==> config.mk <==
export PLATFORM = asap7
export DESIGN_NAME = seven_seg_bank
export DESIGN_NICKNAME = d
export VERILOG_FILES = /design/src/rtl/seven_seg_pkg.sv /design/src/rtl/bin2bcd_seq.sv /design/src/rtl/seven_seg_bank.sv
export SDC_FILE = /design/constraint.sdc
export NUM_CORES = 1
export LEC_CHECK = 0
export BUFFER_PORTS_ARGS = -buffer_cell BUFx3_ASAP7_75t_R
export CORE_ASPECT_RATIO = 1.5
export CORE_MARGIN = 1.5
export CORE_UTILIZATION = 45
export CORNER = WC
export CTS_CLUSTER_SIZE = 10
export DETAILED_ROUTE_END_ITERATION = 10
export PLACE_DENSITY = 0.67
export SETUP_SLACK_MARGIN = 40.0
export SYNTH_ARGS = -nofsm -noshare
export SYNTH_HDL_FRONTEND = slang
export SYNTH_HIERARCHICAL = 1
export SYNTH_MINIMUM_KEEP_SIZE = 0
export SYNTH_SLANG_ARGS = --single-unit
==> constraint.sdc <==
# times in ps, capacitances in fF
create_clock -name clk_clk -period 800 [get_ports clk_clk]
set_input_delay 40 -clock clk_clk [delete_from_list [all_inputs] [get_ports clk_clk]]
set_output_delay 40 -clock clk_clk [all_outputs]
set_load 0.5 [all_outputs]
==> src/rtl/seven_seg_pkg.sv <==
// Shared glyph table, mode codes, FSM state and BCD sizing for the seven-segment bank.
// Glyphs are active-high with bit6=g down to bit0=a; polarity is applied at the output register.
package seven_seg_pkg;

  // Element [0] is the rightmost entry: glyphs for 0..9, A, b, C, d, E, F.
  localparam logic [15:0][6:0] SEG_GLYPH = {
    7'h71, 7'h79, 7'h5E, 7'h39, 7'h7C, 7'h77, 7'h6F, 7'h7F,
    7'h07, 7'h7D, 7'h6D, 7'h66, 7'h4F, 7'h5B, 7'h06, 7'h3F
  };
  localparam logic [6:0] SEG_DASH  = 7'h40;
  localparam logic [6:0] SEG_BLANK = 7'h00;

  localparam logic MODE_HEX = 1'b0;
  localparam logic MODE_DEC = 1'b1;

  typedef enum logic {IDLE, CONV} state_t;

  function automatic int bcd_digits(input int data_w);
    return (data_w * 301) / 1000 + 1;
  endfunction

endpackage

==> src/rtl/bin2bcd_seq.sv <==
// Iterative double-dabble: one data bit per cycle, DATA_W cycles from start to done.
// done_o is high during the final CONV cycle, with bcd_o carrying the value that cycle produces.
module bin2bcd_seq
  import seven_seg_pkg::*;
#(
  parameter int DATA_W     = 27,
  parameter int BCD_DIGITS = bcd_digits(DATA_W)
) (
  input  logic                    clk_i,
  input  logic                    rst_i,
  input  logic                    start_i,
  input  logic [DATA_W-1:0]       data_i,
  output logic                    busy_o,
  output logic                    done_o,
  output logic [BCD_DIGITS*4-1:0] bcd_o
);

  localparam int BW = BCD_DIGITS * 4;
  localparam int CW = $clog2(DATA_W);

  state_t            state_q, state_d;
  logic [CW-1:0]     cnt_q;
  logic [DATA_W-1:0] sh_q;
  logic [BW-1:0]     bcd_q, bcd_adj, bcd_step;
  logic              last;

  assign last = (cnt_q == CW'(DATA_W - 1));

  always_ff @(posedge clk_i or posedge rst_i) begin
    if (rst_i) state_q <= IDLE;
    else       state_q <= state_d;
  end

  always_comb begin
    state_d = state_q;
    case (state_q)
      IDLE:    if (start_i) state_d = CONV;
      CONV:    if (last)    state_d = IDLE;
      default: state_d = IDLE;
    endcase
  end

  always_comb begin
    busy_o = (state_q == CONV);
    done_o = (state_q == CONV) && last;
  end

  always_comb begin
    bcd_adj = bcd_q;
    for (int i = 0; i < BCD_DIGITS; i++) begin
      if (bcd_q[4*i +: 4] >= 4'd5) bcd_adj[4*i +: 4] = bcd_q[4*i +: 4] + 4'd3;
    end
    bcd_step = {bcd_adj[BW-2:0], sh_q[DATA_W-1]};
  end

  assign bcd_o = bcd_step;

  always_ff @(posedge clk_i or posedge rst_i) begin
    if (rst_i) begin
      cnt_q <= '0;
      sh_q  <= '0;
      bcd_q <= '0;
    end else if (state_q == IDLE) begin
      if (start_i) begin
        cnt_q <= '0;
        sh_q  <= data_i;
        bcd_q <= '0;
      end
    end else begin
      cnt_q <= cnt_q + 1'b1;
      sh_q  <= sh_q << 1;
      bcd_q <= bcd_step;
    end
  end

endmodule

==> src/rtl/seven_seg_bank.sv <==
// Binary value to NUM_DIGITS seven-segment digits (hex immediate, decimal via bin2bcd_seq).
// Registered output; writes arriving while busy are dropped and flagged on wr_drop.
module seven_seg_bank
  import seven_seg_pkg::*;
#(
  parameter int NUM_DIGITS = 8,
  parameter int DATA_W     = 27,
  parameter int BLINK_DIV  = 25000000,
  parameter int ACTIVE_LOW = 1
) (
  input  logic                    clk_clk,
  input  logic                    reset_reset,
  input  logic                    wr_en,
  input  logic [DATA_W-1:0]       wr_data,
  input  logic                    wr_mode,
  input  logic                    blank_lz,
  input  logic [NUM_DIGITS-1:0]   blink_mask,
  output logic                    busy,
  output logic                    overflow,
  output logic                    wr_drop,
  output logic [7*NUM_DIGITS-1:0] seg_out
);

  localparam int BCD_DIGITS = bcd_digits(DATA_W);
  localparam int DW         = 4 * NUM_DIGITS;
  localparam int BW         = 4 * BCD_DIGITS;
  localparam int SEG_W      = 7 * NUM_DIGITS;
  localparam int BLK_W      = $clog2(BLINK_DIV);
  localparam logic [SEG_W-1:0] SEG_OFF = (ACTIVE_LOW != 0) ? {SEG_W{1'b1}} : {SEG_W{1'b0}};

  logic              eng_start, eng_busy, eng_done, accept, ovf_res;
  logic [BW-1:0]     eng_bcd;
  logic [DW-1:0]     hex_dig, dec_dig;
  logic [DW-1:0]     dig_q, dig_d;
  logic              blank_all_q, blank_all_d, ovf_q, ovf_d, drop_q, blk_ph_q;
  logic [BLK_W-1:0]  blk_cnt_q;
  logic [SEG_W-1:0]  seg_q, seg_d;

  assign accept    = wr_en && !eng_busy;
  assign eng_start = accept && (wr_mode == MODE_DEC);

  bin2bcd_seq #(.DATA_W(DATA_W), .BCD_DIGITS(BCD_DIGITS)) u_bcd (
    .clk_i  (clk_clk),
    .rst_i  (reset_reset),
    .start_i(eng_start),
    .data_i (wr_data),
    .busy_o (eng_busy),
    .done_o (eng_done),
    .bcd_o  (eng_bcd)
  );

  generate
    if (DATA_W >= DW) begin : g_hex_trunc
      assign hex_dig = wr_data[DW-1:0];
    end else begin : g_hex_ext
      assign hex_dig = DW'(wr_data);
    end
    if (BW > DW) begin : g_ovf
      assign dec_dig = eng_bcd[DW-1:0];
      assign ovf_res = |eng_bcd[BW-1:DW];
    end else begin : g_no_ovf
      assign dec_dig = DW'(eng_bcd);
      assign ovf_res = 1'b0;
    end
  endgenerate

  always_comb begin
    dig_d       = dig_q;
    blank_all_d = blank_all_q;
    ovf_d       = ovf_q;
    if (accept && wr_mode == MODE_HEX) begin
      dig_d       = hex_dig;
      blank_all_d = 1'b0;
      ovf_d       = 1'b0;
    end else if (eng_done) begin
      dig_d       = dec_dig;
      blank_all_d = 1'b0;
      ovf_d       = ovf_res;
    end
  end

  // Scan from the top digit so nz_seen marks everything at or below the leading nonzero digit.
  always_comb begin : disp
    logic       nz_seen;
    logic [3:0] nib;
    logic [6:0] g;
    nz_seen = 1'b0;
    nib     = '0;
    g       = SEG_BLANK;
    seg_d   = '0;
    for (int i = NUM_DIGITS - 1; i >= 0; i--) begin
      nib     = dig_q[4*i +: 4];
      nz_seen = nz_seen || (nib != 4'd0);
      g       = SEG_GLYPH[nib];
      if (ovf_q)                              g = SEG_DASH;
      else if (blank_lz && !nz_seen && i != 0) g = SEG_BLANK;
      if (blank_all_q || (blk_ph_q && blink_mask[i])) g = SEG_BLANK;
      seg_d[7*i +: 7] = (ACTIVE_LOW != 0) ? ~g : g;
    end
  end

  always_ff @(posedge clk_clk or posedge reset_reset) begin
    if (reset_reset) begin
      dig_q       <= '0;
      blank_all_q <= 1'b1;
      ovf_q       <= 1'b0;
      drop_q      <= 1'b0;
      blk_cnt_q   <= '0;
      blk_ph_q    <= 1'b0;
      seg_q       <= SEG_OFF;
    end else begin
      dig_q       <= dig_d;
      blank_all_q <= blank_all_d;
      ovf_q       <= ovf_d;
      drop_q      <= wr_en && eng_busy;
      seg_q       <= seg_d;
      if (blk_cnt_q == BLK_W'(BLINK_DIV - 1)) begin
        blk_cnt_q <= '0;
        blk_ph_q  <= ~blk_ph_q;
      end else begin
        blk_cnt_q <= blk_cnt_q + 1'b1;
      end
    end
  end

  assign busy     = eng_busy;
  assign overflow = ovf_q;
  assign wr_drop  = drop_q;
  assign seg_out  = seg_q;

endmodule

**Word level (Yosys, flattened, before mapping)**

Memories as Yosys holds them, arrays and structs flattened.
Cells that the tools add are included.

- Add/subtract/negate cells: 11
- Multipliers: 0
- Divide/modulo/power cells: 0
- Magnitude comparators: 17
- Equal/unequal tests: 2
- Shift operators: 0
- Muxes and demuxes: 56
- Bitwise logic cells: 11
- Reduce and logical (&&, ||, !) cells: 52

Operators by type and width:

| cell | number |
|---|---|
| $mux 7 | 31 |
| $mux 36 | 2 |
| $mux 32 | 2 |
| $not 7->7 | 8 |
| $mux 27 | 2 |
| $lt 4x5->1 const B | 8 |
| $ge 4x3->1 const B | 9 |
| $add 4x2->4 const B | 8 |
| $mux 4 | 8 |
| $reduce_bool 4->1 | 7 |
| $add 25x1->25 const B | 1 |
| $eq 25x25->1 const B | 1 |
| $mux 25 | 1 |
| $logic_and 1x1->1 | 20 |
| $logic_or 1x1->1 | 14 |
| $mux 5 | 2 |
| $logic_not 1->1 | 8 |
| $mux 1 | 6 |
| $add 5x1->5 const B | 1 |
| $eq 5x5->1 const B | 1 |
| $reduce_bool 2->1 | 2 |
| $reduce_or 4->1 | 1 |
| $add 3x2->3 const B | 1 |
| $mux 3 | 1 |
| 2 further kinds | 4 |

- Register bits: 186
- Latch bits: 0
- Memory bits (writable): 0
- Memory bits (read-only): 896
- Bits of input ports: 40
- Output and inout bits: 59
- Logic and storage cells: 168
- Memories kept: 8

Memories:

| memory | depth | bits a word | read ports | clocked after Yosys merged registers in | write ports | RTL line | source |
|---|---|---|---|---|---|---|---|
| (name not given) | 16 | 7 | 1 | 0 | 0 | seven_seg_bank.sv:94 | `g = SEG_GLYPH[nib];` |
| (name not given) | 16 | 7 | 1 | 0 | 0 | seven_seg_bank.sv:94 |  |
| (name not given) | 16 | 7 | 1 | 0 | 0 | seven_seg_bank.sv:94 |  |
| (name not given) | 16 | 7 | 1 | 0 | 0 | seven_seg_bank.sv:94 |  |
| (name not given) | 16 | 7 | 1 | 0 | 0 | seven_seg_bank.sv:94 |  |
| (name not given) | 16 | 7 | 1 | 0 | 0 | seven_seg_bank.sv:94 |  |
| 2 more memories | - | - | - | - | - | - |  |

**Depth between registers and ports, before layout**

Gate-level depths: netlist of run 1.

- Depth in word-level cells: 13
- Gate-level depth with buffers: 10
- Depth with buffers taken out: 7

**Hierarchy**

Netlist of run 1, hierarchy kept.

By module, submodules not included:

| module | times used | cells an instance | area an instance (um^2) | sequential area each (um^2) |
|---|---|---|---|---|
| seven_seg_bank | 1 | 739 | 98.619 | 44.352 |
| bin2bcd_seq | 1 | 404 | 59.763 | 26.157 |

**Least setup slack after synthesis of run 1**

No wires, ideal clock.

- Kind: register to register
- Start point: register u_bcd.state_q, in the netlist u_bcd/busy_o
- End point: register dig_q[10]
- Library setup time: 34.1 ps
- Data arrival time: 493.8 ps
- Required time: 765.9 ps
- Path slack: 272.1 ps
- Cell stages (with the launch flop): 11
- Buffers on the path: 3
- Clock period less this slack: 527.9 ps
- Cell sequence: DFFASRHQNx1 INVx1 BUFx2 NAND2x1 NOR2x1 BUFx2 BUFx2 NAND2x1 OA211x2 INVx1 OA21x2

- Elaborated cells between the ends (all ways): 6
- Classes of those cells: 1 x mux; 5 x reduce/logical

RTL lines:

| item | RTL line | source |
|---|---|---|
| start, declared | bin2bcd_seq.sv:21 | `state_t state_q, state_d;` |
| start signal, assigned | bin2bcd_seq.sv:31 | `else state_q <= state_d;` |
| $logic_and 1x1->1 | bin2bcd_seq.sv:45 | `done_o = (state_q == CONV) && last;` |
| named net eng_done | seven_seg_bank.sv:31 | `logic eng_start, eng_busy, eng_done, accept, ovf_res;` |
| $reduce_bool 2->1 (no line) | - |  |
| end signal, assigned | seven_seg_bank.sv:112 | `dig_q <= dig_d;` |
| end, declared | seven_seg_bank.sv:34 | `logic [DW-1:0] dig_q, dig_d;` |

The timed path passes the listed nets, and every way through them passes these cells.
A chain may end at the register's enable or synchronous reset.

**Final worst setup path of run 1**

- Start point: register dig_q[28]
- End point: register seg_q[8], in the netlist seg_out[8]

- Cells in the longest elaborated chain, start to end: 13

RTL lines:

| item | RTL line | source |
|---|---|---|
| $reduce_bool 4->1 | seven_seg_bank.sv:93 | `nz_seen = nz_seen \|\| (nib != 4'd0);` |
| $logic_or 1x1->1 (6 in series) | seven_seg_bank.sv:93 |  |
| $logic_not 1->1 | seven_seg_bank.sv:96 | `else if (blank_lz && !nz_seen && i != 0) g = SEG_BLANK;` |
| $logic_and 1x1->1 | seven_seg_bank.sv:96 |  |
| $mux 7 | seven_seg_bank.sv:96 |  |
| $mux 7 | seven_seg_bank.sv:95 | `if (ovf_q) g = SEG_DASH;` |
| $mux 7 | seven_seg_bank.sv:97 | `if (blank_all_q \|\| (blk_ph_q && blink_mask[i])) g = SEG_BLANK;` |
| $not 7->7 | seven_seg_bank.sv:98 | `seg_d[7*i +: 7] = (ACTIVE_LOW != 0) ? ~g : g;` |
| named net seg_d[8] | seven_seg_bank.sv:37 | `logic [SEG_W-1:0] seg_q, seg_d;` |
| end signal, assigned | seven_seg_bank.sv:116 | `seg_q <= seg_d;` |
| end, declared | seven_seg_bank.sv:37 |  |

The timed path passes the listed nets, and every way through them passes these cells.

==> results of run 1 <==
## report_power, final
part	total, mW	internal (mW)	switching [mW]
Sequential	0.474	0.350	0.124
Combinational	0.619	0.354	0.264
Clock	0.213	0.123	0.0902
Total	1.31	0.827	0.478
## layout make-up
cell class                      instances  area [µm²]  area share [%]
Multi-Input combinational cell        713        74.4            40.0
Sequential cell                       186        70.5            37.9
Timing Repair Buffer                  174        14.3            7.71
Tie cell                              186        8.14            4.37
Inverter                              161        7.19            3.86
Clock buffer                           18        5.51            2.96
Tap cell                              168        4.90            2.63
Clock inverter                         13        1.17           0.627
## synth_stat cells
| library cell | instances | area share, % |
|---|---|---|
| OA31x2 | 11 | 1.5 |
| BUFx4f | 2 | 0.15 |
| OAI21x1 | 36 | 2.7 |
| NAND2x1 | 97 | 5.4 |
| AO21x1 | 78 | 4.3 |
| AND4x1 | 5 | 0.32 |
| BUFx6f | 3 | 0.28 |
| TIEHIx1 | 2 | 0.055 |
| AND5x1 | 3 | 0.22 |
| AO31x2 | 1 | 0.15 |
| NOR2x1 | 36 | 2.0 |
| AOI21x1 | 49 | 3.6 |
| AO21x2 | 1 | 0.064 |
| AOI22x1 | 1 | 0.092 |
| AND2x2 | 34 | 1.9 |
| BUFx3 | 9 | 0.50 |
| INVx2 | 1 | 0.037 |
| OR5x1 | 3 | 0.22 |
| OR3x1 | 47 | 2.6 |
| INVx1 | 160 | 4.4 |
| XNOR2x2 | 18 | 1.8 |
| OA21x2 | 70 | 4.5 |
| XOR2x2 | 11 | 1.1 |
| BUFx2 | 67 | 3.1 |
| AOI211x1 | 1 | 0.11 |
| OR4x1 | 12 | 0.77 |
| NAND3x1 | 1 | 0.10 |
| MAJx2 | 8 | 0.66 |
| AO22x1 | 1 | 0.083 |
| DFFASRHQNx1 | 186 | 45 |
| OA211x2 | 79 | 5.8 |
| AND3x1 | 58 | 3.2 |
| AO32x1 | 10 | 0.74 |
| AO221x1 | 20 | 1.8 |
| OR2x2 | 22 | 1.2 |
## critical path, stage by stage, from the launching register on
cell,delay (ps)
DFFASRHQNx1,156
AND5x1,93
AND4x1,77
AND5x1,80
AOI211x1,88
NAND2x1,46
## worst max-delay path by stage
stage | start | to | slack (ps) | depth (start not counted)
global route | dig_q[28] | seg_out[8] | 195 | 5
CTS | dig_q[28] | seg_out[8] | 210 | 5
floorplan | u_bcd/busy_o | dig_q[10] | 272 | 10
finish | dig_q[28] | seg_out[8] | 215 | 5
detailed placement | dig_q[28] | seg_out[8] | 218 | 5
global placement | dig_q[28] | seg_out[7] | 227 | 5
## stage by stage
stage | power, mW | setup slack, ps | cell area [µm²] | hold WS [ps] | instances
floorplan | 0.997 | 272 | 166 | 48.8 | 1327
global placement | 1.09 | 227 | 175 | 76.5 | 1520
detailed placement | 1.09 | 218 | 175 | 78.0 | 1520
CTS | 1.31 | 210 | 186 | 2.46 | 1619
global route | 1.36 | 195 | 186 | 2.28 | 1619
finish | 1.31 | 215 | 186 | 7.50 | 1619
## metal layers
layer | track usage [%] | part of all wire (%) | vias to the layer above
M1 | - | - | 4279
M6 | 0 | 0 | 0
M5 | 2.35 | 2.7 | 0
M3 | 16.2 | 52 | 479
M4 | 1.52 | 6.0 | 67
M2 | 17.7 | 40 | 6329
M7 | 0 | 0 | -
## kinds of logic (layout without fill, tap and decap cells)
| kind of cell | count (synthesis) | in the layout | share of synthesized area (%) |
|---|---|---|---|
| DFF | 186 | 186 | 44.5 |
| xor gates and xnor gates | 29 | 29 | 2.94 |
| and+or+nand+nor | 318 | 318 | 17.9 |
| adders and majority gates | 8 | 8 | 0.663 |
| buffers and inverters | 242 | 366 | 8.46 |
| AOI/OAI and AO/OA | 358 | 358 | 25.5 |
| other | 2 | 186 | 0.0552 |
## registers in the layout, indices dropped and copies added, names as in the netlist
register	count
u_bcd/cnt_q	5
u_bcd/sh_q	27
wr_drop	1
blk_ph_q	1
u_bcd/busy_o	1
seg_out	56
blank_all_q	1
overflow	1
dig_q	32
blk_cnt_q	25
u_bcd/bcd_q	36
==> run metrics, run 1 <==
outcome finished clean; Mean Syn Cell Area 0.139 µm²; Final Core Density 53.7%; Worst Path Class, Setup reg -> reg; Hold EP wr_drop; Fillers 1,817; Die Ht 26.0 µm; Max-cap violations 0; Core Box Area 347 µm²; setup TNS 0 ps; diode count 0; Post-CTS Resized 0; die width 18.3 µm; register area share after synthesis 44.5%; leakage 1790 nW; CTS H-tree lvls 4; maximum VDD drop 2.42 mV; # IOs 99; fmax 1710 MHz; Critical Path End Type flip-flop; worst r2r dst seg_out[8]; Final Slew Violations 0; GRT Util Overall 7.76%; Synth cell types 35; #FFs+latches synth 186; Tmin final 585 ps; clk buf depth 2; Syn-to-layout area delta 17.5%; Detailed Route WL 3040 µm; RSZ-0062 raised after global routing false; final setup violating endpoints 0; fin nets 1,479; post-synthesis cell count 1,143; largest net degree at the start of global routing 79; drt pass-1 iters 4; CTS Hold Bufs 68; final worst path period share 73.1%; wire length on M2 1200 µm; HPWL after detailed placement 2160 µm; vias per inst 6.89; Worst-Margin Slew 245 ps; vias in the first global route 10,090; Clock Pin Slew Worst Setup and Hold Paths 21 ps; WHS Path Cells 4; r2r worst-path depth 5; Final ANT Viol Nets 0; r2r startpoint dig_q[28]; hold violation total from the final report 0; first-pass GRT wire length 4950 µm; CTS tree built; r2r setup slk 215 ps; CP required 873 ps; M3 WL 1570 µm; Post-CTS Repair Setup Buffers 0; M4 WL post-DR 181 µm; share of cells above drive strength 1 32.0%; Initial Util 45.7%; Post-Syn Area 158 µm²; Yosys warnings 33; worst rel slew slack 23.6%; GRT overflow 0; CTS Buf Count 17; Min-Delay Startpoint wr_en; CP Data Arrival Time 658 ps; root buf cell BUFx8; GP Congestion 0.555; number of port buffers 98; # DRC 0; num rows 84; most frequent cells in the layout 186 x DFFASRHQNx1, 186 x TIEHIx1, 157 x INVx1; clock skew 9.36 ps; via count 11,154; Worst Hold Class in -> reg; Startpoint Class flip-flop; Clock Sinks 186; CP max FO 14; Worst-Skew Late Latency 116 ps; initial drt markers 225; Die Area 476 µm²; Pwr Density 7020 nW/µm²; routed len/inst 1.88 µm
Note: power is estimated with default switching activity, not from simulation.
==> run 2, diff against run 1 <==
PLACE_DENSITY = unset   (was 0.67)
clock period = 550 ps   (was 800 ps; I/O delays follow)
==> run metrics, run 2 (synthesized netlist as in run 1, its figures left out) <==
outcome finished clean (unchanged); clk buf depth 2 (unchanged); CTS Buf Count 17 (unchanged); maximum VDD drop 3.92 mV (was 2.42 mV); RSZ-0062 raised after global routing false (unchanged); CTS H-tree lvls 4 (unchanged); via count 11,398 (was 11,154); drt pass-1 iters 5 (was 4); max incr delay on CP 105 ps (was 156 ps); root buf cell BUFx8 (unchanged); Core Box Area 347 µm² (unchanged); CP max FO 12 (was 14); first-pass GRT wire length 5100 µm (was 4950 µm); Initial Util 45.7% (unchanged); DP Cell Count 1,554 (was 1,520); Pwr Density 10,200 nW/µm² (was 7020 nW/µm²); GP Congestion 0.531 (was 0.555); # IOs 99 (unchanged); hold violation total from the final report 0 (unchanged); Clock Pin Slew Worst Setup and Hold Paths 21 ps (about the same); most used cell along the critical path OR4x1 (was AND5x1); CP required 628 ps (was 873 ps); crit-path cells OR3x1, OR4x1, OR4x1, OR4x2, XNOR2x2 (was AND5x1, AND4x1, AND5x1, AOI211x1, NAND2x1); diode count 0 (unchanged); leakage 1900 nW (was 1790 nW); GRT overflow 0 (unchanged); most frequent cells in the layout 186 x DFFASRHQNx1, 186 x TIEHIx1, 157 x INVx1 (unchanged); Non-Filler Instances 1,689 (was 1,619); Comb pwr share 50.7% (was 47.4%); Detailed Route WL 3160 µm (was 3040 µm); final setup violating endpoints 0 (unchanged); number of port buffers 98 (unchanged); area taken by multi-input logic gates 74.4 µm² (about the same); Final ANT Viol Nets 0 (unchanged); Placement Cell Area 177 µm² (was 175 µm²); vias in the first global route 10,400 (was 10,090); Critical Path End Type flip-flop (unchanged); Worst-Skew Late Latency 120 ps (was 116 ps); Tmin final 499 ps (was 585 ps); # DRC 0 (unchanged); die width 18.3 µm (unchanged); Worst-Margin Slew 235 ps (was 245 ps); post-route cell area 192 µm² (was 186 µm²); num rows 84 (unchanged); wire length on M2 1240 µm (was 1200 µm); vias per inst 6.75 (was 6.89); Crit-path slowest cell DFFASRHQNx1 (unchanged); routed len/inst 1.87 µm (was 1.88 µm); GRT Util Overall 8.08% (was 7.76%); Fillers 1,957 (was 1,817); Startpoint Class flip-flop (unchanged); Die Ht 26.0 µm (unchanged); CP Data Arrival Time 577 ps (was 658 ps); clock power share 17.2% (was 16.3%); P_int 1.27 mW (was 0.827 mW); fin nets 1,549 (was 1,479); sequential group share of total power 32.1% (was 36.3%); initial drt markers 255 (was 225); final worst path period share 90.8% (was 73.1%); register area 70.5 µm² (unchanged); Die Area 476 µm² (unchanged); setup TNS 0 ps (unchanged); worst rel slew slack 26.4% (was 23.6%); Syn-to-layout area delta 21.4% (was 17.5%); max FFs per register 56 (unchanged); Clock Sinks 186 (unchanged); Final Power 1.97 mW (was 1.31 mW); M3 WL 1620 µm (was 1570 µm); Fin Hold WS 7.46 ps (was 7.50 ps); sw power 0.691 mW (was 0.478 mW); switching power share of the total 35.2% (was 36.6%); Final Slew Violations 0 (unchanged); HPWL after detailed placement 2260 µm (was 2160 µm); fmax 2000 MHz (was 1710 MHz); M4 WL post-DR 216 µm (was 181 µm); share of cells above drive strength 1 35.2% (was 32.0%); Worst Path Class, Setup reg -> reg (unchanged); largest net degree at the start of global routing 79 (unchanged); clock skew 12.9 ps (was 9.36 ps); Worst Hold Class in -> reg (unchanged); Max-cap violations 0 (unchanged); CTS tree built (unchanged)
## run 2: layout make-up
cell class	instances	share of cell area, %
clock buffer	28	3.77
timing repair buffer	244	10.2
tie	186	4.23
inverter	161	3.74
sequential	186	36.7
tap	168	2.55
multi-input combinational	713	38.7
clock inverter	3	0.121
## run 2: power by group through the flow
stage / clock, mW / sequential [mW] / combinational (mW)
after floorplan: 0 / 0.608 / 0.841
after global routing: 0.353 / 0.642 / 1.05
final: 0.338 / 0.631 / 0.997
after global placement: 0 / 0.636 / 0.965
after CTS: 0.343 / 0.632 / 0.998
after detailed placement: 0 / 0.637 / 0.971
## run 2: metrics by stage
stage / setup WS (ps) / util [%]
2_1_floorplan: 22.1 / -
3_3_place_gp: 45.5 / 51.1
3_5_place_dp: 42.1 / 51.1
4_1_cts: 47.2 / 55.3
5_1_grt: 40.1 / 55.5
6_report: 50.7 / 55.5
## run 2: layer usage
metal	share of wire [%]	global-route usage, %	vias up
M1	-	-	4419
M2	39	18.6	6395
M3	51	16.8	518
M4	6.8	1.72	66
M5	2.8	2.14	0
M6	0	0	0
M7	0	0	-
## run 2: timing repair
item / CTS / global route
resized for setup: 1 / 2
endpoints found under the setup margin: 1 / 16
endpoints found under the hold margin: 157 / 6
pin swaps: 0 / 1
hold buffers: 98 / 4
setup buffers: 0 / 2
## run 2: path summary, 6_finish.rpt
path                                        to  slack (ps)          start  cells past startpoint
worst min register to register   u_bcd/sh_q[2]          75  u_bcd/sh_q[1]                      1
min in group asynchronous         blk_cnt_q[3]          11    reset_reset                      4
worst min-delay path               seg_out[27]           7  blink_mask[3]                      4
max in group asynchronous       u_bcd/sh_q[24]         356    reset_reset                      5
worst max register to register        blk_ph_q          51  blk_cnt_q[12]                      5
worst max-delay path                  blk_ph_q          51  blk_cnt_q[12]                      5
## run 2: critical path: cells and delay by family (launching register included)
kind / cells / cell delay (ps)
xor gates and xnor gates: 1 / 54
DFF: 1 / 105
and+or+nand+nor: 4 / 303
